### src/rtl/contador_programa.sv
// Program counter for the fetch stage: sequential advance, branch redirects latched
// across memory wait and stall, and a sticky trap on misaligned redirect targets.
module contador_programa #(
    parameter logic [31:0] RESET_VECTOR = 32'h00000000
) (
    input  logic        clk,
    input  logic        rst,
    input  logic        salto_valido,
    input  logic [31:0] salto_destino,
    input  logic        stall,
    input  logic        mem_listo,
    output logic [31:0] pc_actual,
    output logic [31:0] pc_siguiente,
    output logic        solicitud,
    output logic        redireccion_pendiente,
    output logic        error_alineacion
);

    typedef enum logic [1:0] {
        INICIO   = 2'd0,
        BUSCAR   = 2'd1,
        DETENIDO = 2'd2,
        ERROR    = 2'd3
    } estado_t;

    estado_t     estado, estado_sig;
    logic [31:0] pc_q, pc_d;
    logic [31:0] pend_q, pend_d;
    logic        pend_vld_q, pend_vld_d;
    logic [31:0] objetivo;
    logic        es_salto;
    logic        aplicar;

    function automatic logic alineado(input logic [31:0] dir);
        return dir[1:0] == 2'b00;
    endfunction

    // Next address if the fetch were applied now: same-cycle redirect beats latched one.
    always_comb begin
        objetivo = pc_q + 32'd4;
        es_salto = 1'b0;
        if (salto_valido) begin
            objetivo = salto_destino;
            es_salto = 1'b1;
        end else if (pend_vld_q) begin
            objetivo = pend_q;
            es_salto = 1'b1;
        end
    end

    always_comb begin
        estado_sig = estado;
        pc_d       = pc_q;
        pend_d     = pend_q;
        pend_vld_d = pend_vld_q;
        aplicar    = 1'b0;

        case (estado)
            INICIO: estado_sig = BUSCAR;
            BUSCAR: begin
                if (mem_listo && !stall) begin
                    aplicar = 1'b1;
                end else begin
                    // A completed-but-stalled fetch defers its advance to DETENIDO.
                    if (mem_listo) estado_sig = DETENIDO;
                    if (salto_valido) begin
                        pend_d     = salto_destino;
                        pend_vld_d = 1'b1;
                    end
                end
            end
            DETENIDO: begin
                if (!stall) begin
                    aplicar = 1'b1;
                end else if (salto_valido) begin
                    pend_d     = salto_destino;
                    pend_vld_d = 1'b1;
                end
            end
            ERROR: estado_sig = ERROR;
            default: estado_sig = INICIO;
        endcase

        if (aplicar) begin
            pend_d     = 32'd0;
            pend_vld_d = 1'b0;
            if (es_salto && !alineado(objetivo)) begin
                estado_sig = ERROR;
            end else begin
                pc_d       = objetivo;
                estado_sig = BUSCAR;
            end
        end
    end

    always_ff @(posedge clk) begin
        if (rst) begin
            estado     <= INICIO;
            pc_q       <= RESET_VECTOR;
            pend_q     <= 32'd0;
            pend_vld_q <= 1'b0;
        end else begin
            estado     <= estado_sig;
            pc_q       <= pc_d;
            pend_q     <= pend_d;
            pend_vld_q <= pend_vld_d;
        end
    end

    assign pc_actual             = pc_q;
    assign pc_siguiente          = pc_q + 32'd4;
    assign solicitud             = (estado == BUSCAR);
    assign redireccion_pendiente = pend_vld_q;
    assign error_alineacion      = (estado == ERROR);

endmodule
### config.mk
export PLATFORM = asap7
export DESIGN_NAME = contador_programa
export DESIGN_NICKNAME = d
export VERILOG_FILES = /design/src/rtl/contador_programa.sv
export SDC_FILE = /design/constraint.sdc
export NUM_CORES = 1
export LEC_CHECK = 0
export BUFFER_PORTS_ARGS = -buffer_cell BUFx2_ASAP7_75t_R
export CORE_ASPECT_RATIO = 0.8
export CORE_MARGIN = 3
export CORE_UTILIZATION = 45
export CORNER = BC
export DETAILED_ROUTE_END_ITERATION = 8
export PLACE_DENSITY = 0.67
export RECOVER_POWER = 25
export REMOVE_ABC_BUFFERS = 1
export SETUP_SLACK_MARGIN = 10.0
export SYNTH_ARGS = -nofsm -noshare
export SYNTH_HDL_FRONTEND = slang
export SYNTH_SLANG_ARGS = --single-unit
### constraint.sdc
# times in ps, capacitances in fF
create_clock -name clk -period 296 [get_ports clk]
set_input_delay 14.8 -clock clk [delete_from_list [all_inputs] [get_ports clk]]
set_output_delay 14.8 -clock clk [all_outputs]
set_load 5 [all_outputs]
==> summary by stage, run 1 <==
Run status
The flow ran to the end, and the final reports show no timing, DRC or antenna violations.

Min path
The path with the worst hold slack has its endpoint at pc_actual[3]$_SDFFE_PP0P_. The min-delay analysis places its worst path in the category in -> reg. The start point of the worst min-delay path is rst. The worst hold path was traced through 3 stages.

Yosys
Of the total synthesized cell area, the portion taken by full adders, half adders and majority gates is 0. The share of synthesized area in the top cell type comes to 0.331. The compound-cell area share of the yosys netlist is 0.291.

By instance count, the leading cell after synthesis is DFFHQNx1. By area, the combinational part of the netlist is dominated by compound AO/OA/AOI/OAI gates. Counting distinct cell types in the post-synthesis netlist gives 34. The synthesized area per cell is 0.123 sq um. The commonest cells after synthesis are DFFHQNx1, OA211x2, INVx1.

For this run, the number of Yosys warnings is 1. Of the total synthesized cell area, the portion taken by XOR and XNOR cells is 0.0583. The synthesized netlist occupies a cell area of 59.0 sq um. In the post-synthesis netlist, the biggest area contributors are DFFHQNx1, OA211x2, AO21x1. In the synthesized netlist the dominant register cell turns out to be DFFHQNx1.

The most area-hungry cell type in the Yosys netlist is DFFHQNx1. The share of the Yosys chip area taken by registers is 0.331. After technology mapping, the gate count stands at 481. Synthesis inferred 67 register bits.

Of all flip-flops after synthesis, the portion carrying an async set or reset was 0. Of the total synthesized cell area, the portion taken by AND, OR, NAND and NOR gates is 0.232.

GRT
The number of global-route vias before repair is 4686. The global routing usage summed across all routing layers is 0.0675. Entering global routing, the biggest net connects 34 pins. The first-pass GRT wire length is 2590 microns. After global routing the overflow that remains totals 0.

Floorplanning
The die area is 306 sq um. The total area inside the core boundary comes to 127 sq um. The width of the die is 18.8 microns. The I/O pin total is 104.

The number of placement rows is 37. The initial core utilization is 0.464. The floorplan step set the die height to 16.2 microns.

Timing
The worst relative slew slack is 0.703. The final period utilization is 0.938. Setup violations remaining at the end of the flow were counted as 0. The worst clock skew is 2.91 ps. Setup repair after global routing left no endpoint under its margin. For the pin with the worst max-slew slack, the measured transition is 94.9 ps. In the post-route analysis, the smallest setup slack over all paths is 18.4 ps.

The highest attainable clock frequency is 3.60 GHz. The worst path in the final design needs a cycle of 278 ps, including I/O delays and setup. The number of hold-slack violations in the final timing report is 0.

The final max-slew violation count is 0.

Worst setup path
The sort of element at the end of the critical path is an output pin. The capture instance of the worst register-to-register path is pc_actual[20]$_SDFFE_PP0P_. The worst setup path is of the reg -> out kind.

The launching point of the worst reg2reg path is pc_actual[5]$_SDFFE_PP0P_. Data on the critical path is required at its endpoint by 281 ps. STA classifies the critical path startpoint as a flop. The worst register-to-register path has a setup slack of 56 ps.

Measured in cells, the most critical reg-to-reg path has a length of 7. The peak fanout along the critical path is 10. For the worst setup path, the data arrival time is 263 ps.

Placed design
The placement-stage worst setup slack is 30.4 ps. The sum of net half-perimeters after detailed placement is 1260 microns. At the end of routability-driven placement, the weighted congestion stood at 0.555. The number of port buffers is 103.

Power
The worst IR drop on VDD is 3.40 mV. The share of power burned in the clock network is 0.282. The ratio of total power to cell area is 11300 mW/mm^2. In this run the static leakage power is 49.2 nW.

The overall power after layout is 839 uW. The share of total power dissipated in combinational logic is 0.255. Cell internal power was estimated by the tool at 582 uW. The fraction of power consumed by sequential logic is 0.464. In this run the power spent charging and discharging nets is 258 uW. The fraction of power spent switching nets is 0.307.

Detailed routing
The M2 layer wirelength in the final routing is 677 microns. After the first detailed-routing iteration, the DRC count stood at 105. In this run the remaining antenna-violating nets after routing total 0. The via-per-instance ratio is 7.37. After detailed routing, the M3 layer carries 738 microns of wire. The first-pass iteration count of the detailed router is 6. The number of vias in the routed layout is 5326. Summed over all layers, the routed wires come to 1750 microns. The remaining routing DRC violations is 0. Detailed routing placed a total of 272 microns of wire on M4. The detailed-route wire length per cell is 2.42 microns.

Finish
The antenna cell count is 0. In the final layout, the share of cells above drive strength 1 is 0.508. The net count of the finished layout is 682.

The number of inserted filler cells in the final layout is 694. The area growth from synthesis to layout is 25.6%.

Clocking
The TritonCTS sink count is 67. For the worst-skew pair, the clock arrives at the later sink with an insertion delay of 47 ps. The clock-pin slew reported for the worst setup and hold paths after clock tree synthesis is 16 ps. No sink is reached through more buffers than the 2 on the longest clock path. The cell sitting at the root of the clock tree is a BUFx4. In this run, CTS created clock tree buffers numbering 9.

The clock tree synthesis step divided the H-tree into 3 levels. TritonCTS built the clock tree.

Flow run
Max-cap violations in this run came to 0.
worst max-delay path, cell delays in order, from the launching register on:
cell and delay [ps]:
DFFHQNx1 42, OR5x1 38, OR4x2 36, BUFx6f 17, OR3x1 27, OAI21x1 14, AND2x2 18, BUFx2 19
cells in the final DEF (no fill, tap or decap), types with 2 or more instances in the layout:
cell type / n
AO32x1: 4
AOI211x1: 3
OR5x1: 3
OAI21x1: 13
NAND2x1: 40
INVx1: 46
OA21x2: 15
NOR2x1: 24
XNOR2x2: 15
XNOR2x1: 5
DFFHQNx1: 66
BUFx4: 9
AND3x1: 7
BUFx4f: 4
OR4x1: 14
OR3x1: 32
BUFx2: 176
OA211x2: 60
AOI21x1: 5
AO221x1: 5
BUFx6f: 2
BUFx3: 17
AO21x1: 44
AND2x2: 15
AND4x1: 3
OR2x2: 9
flip-flops by register name, indices dropped and copies added (netlist names):
name / cells
pc_actual: 32
estado: 2
pend_q: 32
redireccion_pendiente: 1
power groups by stage:
stage	Combinational [mW]	Sequential (mW)	Clock, mW
after floorplan	0.136	0.407	0
after global placement	0.192	0.401	0
after detailed placement	0.193	0.401	0
after CTS	0.213	0.389	0.238
after global routing	0.224	0.390	0.247
final	0.214	0.389	0.236
layout make-up:
type | count | area [sq um] | area share
tap | 74 | 2.16 | 0.0291
timing repair buffer | 194 | 14.5 | 0.196
clock buffer | 14 | 1.46 | 0.0197
sequential | 67 | 19.6 | 0.264
clock inverter | 1 | 0.0729 | 0.000983
inverter | 46 | 2.01 | 0.0271
multi-input combinational | 327 | 34.4 | 0.464
metal layers:
layer	part of all wire	GRT usage
M2	0.39	0.155
M7	0	0
M3	0.42	0.115
M6	0	0
M4	0.16	0.0469
M5	0.037	0.0160
repair_timing:
action | 4_1_cts | 5_1_grt
resized for setup | 0 | 2
hold buffers | 64 | 5
pin swaps | 1 | 4
endpoints found under the setup margin | 7 | 10
setup buffers | 3 | 4
hold endpoints to repair | 44 | 5
kinds of logic after synthesis:
logic type,count (synthesis)
AOI/OAI and AO/OA,155
DFF,67
xor gates and xnor gates,21
and+or+nand+nor,151
buffers and inverters,87
per-stage QoR:
stage	hold slack, ps	std cells	instance area (sq um)	util	setup TNS, ps
after floorplan	9.53	440	55.9	-	-1928
after global placement	31.4	632	66.9	0.526	0
after detailed placement	31.7	632	66.9	0.526	0
after CTS	0.00566	714	73.4	0.577	0
after global routing	1.48	723	74.2	0.583	0
final	4.06	723	74.2	0.583	0
worst max path at each step:
stage,from,to,slack [ps]
2_1_floorplan,redireccion_pendiente$_SDFFE_PP0P_,pc_actual[30]$_SDFFE_PP0P_,-74
3_3_place_gp,pc_actual[4]$_SDFFE_PP0P_,pc_siguiente[26],34
3_5_place_dp,pc_actual[4]$_SDFFE_PP0P_,pc_siguiente[26],30
4_1_cts,pc_actual[9]$_SDFFE_PP0P_,pc_siguiente[26],11
5_1_grt,pc_actual[9]$_SDFFE_PP0P_,pc_siguiente[26],9
6_report,pc_actual[5]$_SDFFE_PP0P_,pc_siguiente[26],18
(Power assumes the default switching activity.)
==> inputs of run 2 (changes only) <==
--- a/config.mk
+++ b/config.mk
@@ -11,7 +11,7 @@
 export CORE_UTILIZATION = 45
 export CORNER = BC
 export DETAILED_ROUTE_END_ITERATION = 8
-export PLACE_DENSITY = 0.67
+export PLACE_DENSITY = 0.76
 export RECOVER_POWER = 25
 export REMOVE_ABC_BUFFERS = 1
 export SETUP_SLACK_MARGIN = 10.0
==> run 2 against run 1 <==
Critical endpoint unchanged; sequential cell count is the same; combinational power barely moved; largest power group unchanged; sequential share of layout area shrank 0.26 points; global-route usage is essentially flat.
==> summary by stage, run 2 (synthesized netlist as in run 1, its figures left out) <==
GRT
The global routing usage summed across all routing layers is 0.0673. The first global-routing pass estimated 2600 microns of wire. The number of global-route vias before repair is 4757. The sum of overflow across all layers after global routing is 0. The largest net degree at the start of global routing is 52.

Worst setup path
In this run the worst path has a maximum fanout of 4. The critical path is of the reg -> out type. In this run the critical register-to-register path is launched from pc_actual[2]$_SDFFE_PP0P_. The required time at the endpoint of the critical path is 281 ps. The worst register-to-register path has a depth of 7.

In this run the critical register-to-register path is captured at pc_actual[20]$_SDFFE_PP0P_. The sort of element at the end of the critical path is an output pin. The setup check on the worst reg-to-reg path leaves a slack of 57 ps. The worst setup path is launched from a flop. The arrival time of data at the critical path endpoint is 261 ps.

Power
In this run the power density over the cells is 12300 mW/mm^2. The worst-case IR drop observed on VDD is 3.48 mV. The switching power summed over all nets is 264 uW. Of the total power, combinational logic draws 0.232. The share of power burned in the clock network is 0.347. The overall power after layout is 923 uW.

The fraction of power spent switching nets is 0.286. The leakage power of the design is 50.0 nW. The cell-internal power is 659 uW. The fraction of power consumed by sequential logic is 0.421.

Clocking
Clock tree synthesis inserted a total of 9 buffers. Clock-pin slew was measured on the worst setup and hold paths at 18 ps. In this run the clock root is driven by a BUFx4. The TritonCTS clock tree is done. The TritonCTS sink count is 67. Counting along the longest clock path gives a buffer depth of 2. Clock latency on the worst-skew pair, taken at its later pin, is 48 ps. The clock tree synthesis step divided the H-tree into 3 levels.

Finish
Once layout is done, the placed cells without fillers occupy 74.9 sq um. The number of inserted filler cells in the final layout is 682. The final layout contains 682 nets. The signed area change from the synthesized netlist to the final layout is 26.9%. The number of antenna diodes in the final layout is 0. In the layout the commonest cells are BUFx2, DFFHQNx1, OA211x2.

The proportion of layout cells with a drive suffix above 1 is 0.509. The leading cell type in the layout, fill and taps excluded is BUFx2.

Floorplanning
The initial core utilization is 0.464. The I/O pin total is 104. The die covers 306 sq um. The core area is 127 sq um.

The number of placement rows is 37. From left edge to right edge, the die measures 18.8 microns. From bottom edge to top edge, the die measures 16.2 microns.

Placed design
Summing all placed instances gives a cell area of 66.8 sq um. The weighted congestion reported at the end of routability-driven placement is 0.553. The sum of net half-perimeters after detailed placement is 1250 microns. In this run the tool buffered the top-level ports with 103 buffer cells.

Detailed routing
After detailed routing, the average wire length per cell comes to 2.39 microns. The detailed router finished its first iteration with 128 violations. After detailed routing, the number of remaining DRC violations is 0. The number of antenna-violating nets in the routed design is 0. After detailed routing, the total wire length is 1730 microns. Dividing the detail-routed via count by the number of cells gives 7.20.

The final route contains 5213 vias. The first detailed-routing pass ran for 3 iterations.

Min path
The start point of the worst min-delay path is salto_destino[23]. The end point of the most critical hold path is pc_actual[23]$_SDFFE_PP0P_. In this run the worst hold path is classified as in -> reg. The count of cells along the worst hold path is 4.

Timing
Setup violations remaining at the end of the flow were counted as 0. The number of hold-slack violations in the final timing report is 0. After routing, the total negative slack on setup checks comes to 0 ps. Clock skew on the completed layout was measured at 3.26 ps. The worst-margin pin slew is 133 ps. Setup repair after global routing left no endpoint under its margin.

Subtracting the final worst setup slack from the clock period gives 276 ps. The final max-slew violation count came to 0. The worst relative slew slack is 0.584. The final period utilization is 0.933. The highest attainable clock frequency is 3.62 GHz.

Run status
The flow ran to the end, and the final reports show no timing, DRC or antenna violations.

Flow run
The number of maximum-capacitance constraint violations is 0.
run 2: cell count changes in the layout (fill, tap and decap cells not counted), sizes merged:
cell and change:
BUF +1
run 2: worst max-delay path, cell delays in order (launching register included):
cell      delay [ps]
DFFHQNx1          38
OR5x1             38
OR4x2             36
OR2x2             22
OR4x1             38
AND2x2            21
BUFx2             19
run 2: power groups by stage:
stage | Combinational, mW | Sequential, mW | Clock [mW]
after floorplan | 0.136 | 0.407 | 0
after global placement | 0.191 | 0.401 | 0
after detailed placement | 0.192 | 0.402 | 0
after CTS | 0.214 | 0.389 | 0.322
after global routing | 0.224 | 0.390 | 0.332
final | 0.214 | 0.389 | 0.320
run 2: what timing repair did:
action | CTS | global route
gates resized for setup | 0 | 0
setup endpoints to repair | 5 | 7
hold buffers | 68 | 2
pin swaps | 1 | 3
setup buffers | 2 | 7
hold endpoints to repair | 45 | 2
run 2: worst max path at each step:
stage / end / startpoint / depth (start not counted) / slack [ps]
after global placement: pc_siguiente[26] / pc_actual[4]$_SDFFE_PP0P_ / 6 / 35
after floorplan: pc_actual[30]$_SDFFE_PP0P_ / redireccion_pendiente$_SDFFE_PP0P_ / 6 / -74
after global routing: pc_siguiente[26] / pc_actual[2]$_SDFFE_PP0P_ / 6 / 11
final: pc_siguiente[26] / pc_actual[2]$_SDFFE_PP0P_ / 6 / 20
after detailed placement: pc_siguiente[26] / pc_actual[4]$_SDFFE_PP0P_ / 6 / 33
after CTS: pc_siguiente[26] / pc_actual[9]$_SDFFE_PP0P_ / 6 / 10
run 2: per-layer routing:
metal | GRT usage | wire, microns | share of wire | vias up
M1 | - | - | - | 2010
M2 | 0.146 | 615 | 0.36 | 2757
M3 | 0.120 | 752 | 0.43 | 381
M4 | 0.0439 | 284 | 0.16 | 65
M5 | 0.0204 | 79 | 0.046 | 0
M6 | 0 | 0 | 0 | 0
M7 | 0 | 0 | 0 | -
run 2: cell type report:
cell class                 count  area, sq um  area share
inverter                      46         2.01      0.0269
multi-input combinational    327         34.4       0.459
tap                           74         2.16      0.0288
clock buffer                  15         2.17      0.0290
timing repair buffer         194         14.6       0.194
sequential                    67         19.6       0.261
clock inverter                 1       0.0729    0.000973
run 2: through the flow:
step | setup slack [ps] | utilization | instances | hold WS (ps)
2_1_floorplan | -73.9 | - | 440 | 9.53
3_3_place_gp | 34.8 | 0.525 | 629 | 31.4
3_5_place_dp | 32.9 | 0.525 | 629 | 33.0
4_1_cts | 10.5 | 0.583 | 715 | 0.0184
5_1_grt | 10.7 | 0.588 | 724 | 1.36
6_report | 19.8 | 0.588 | 724 | 4.01
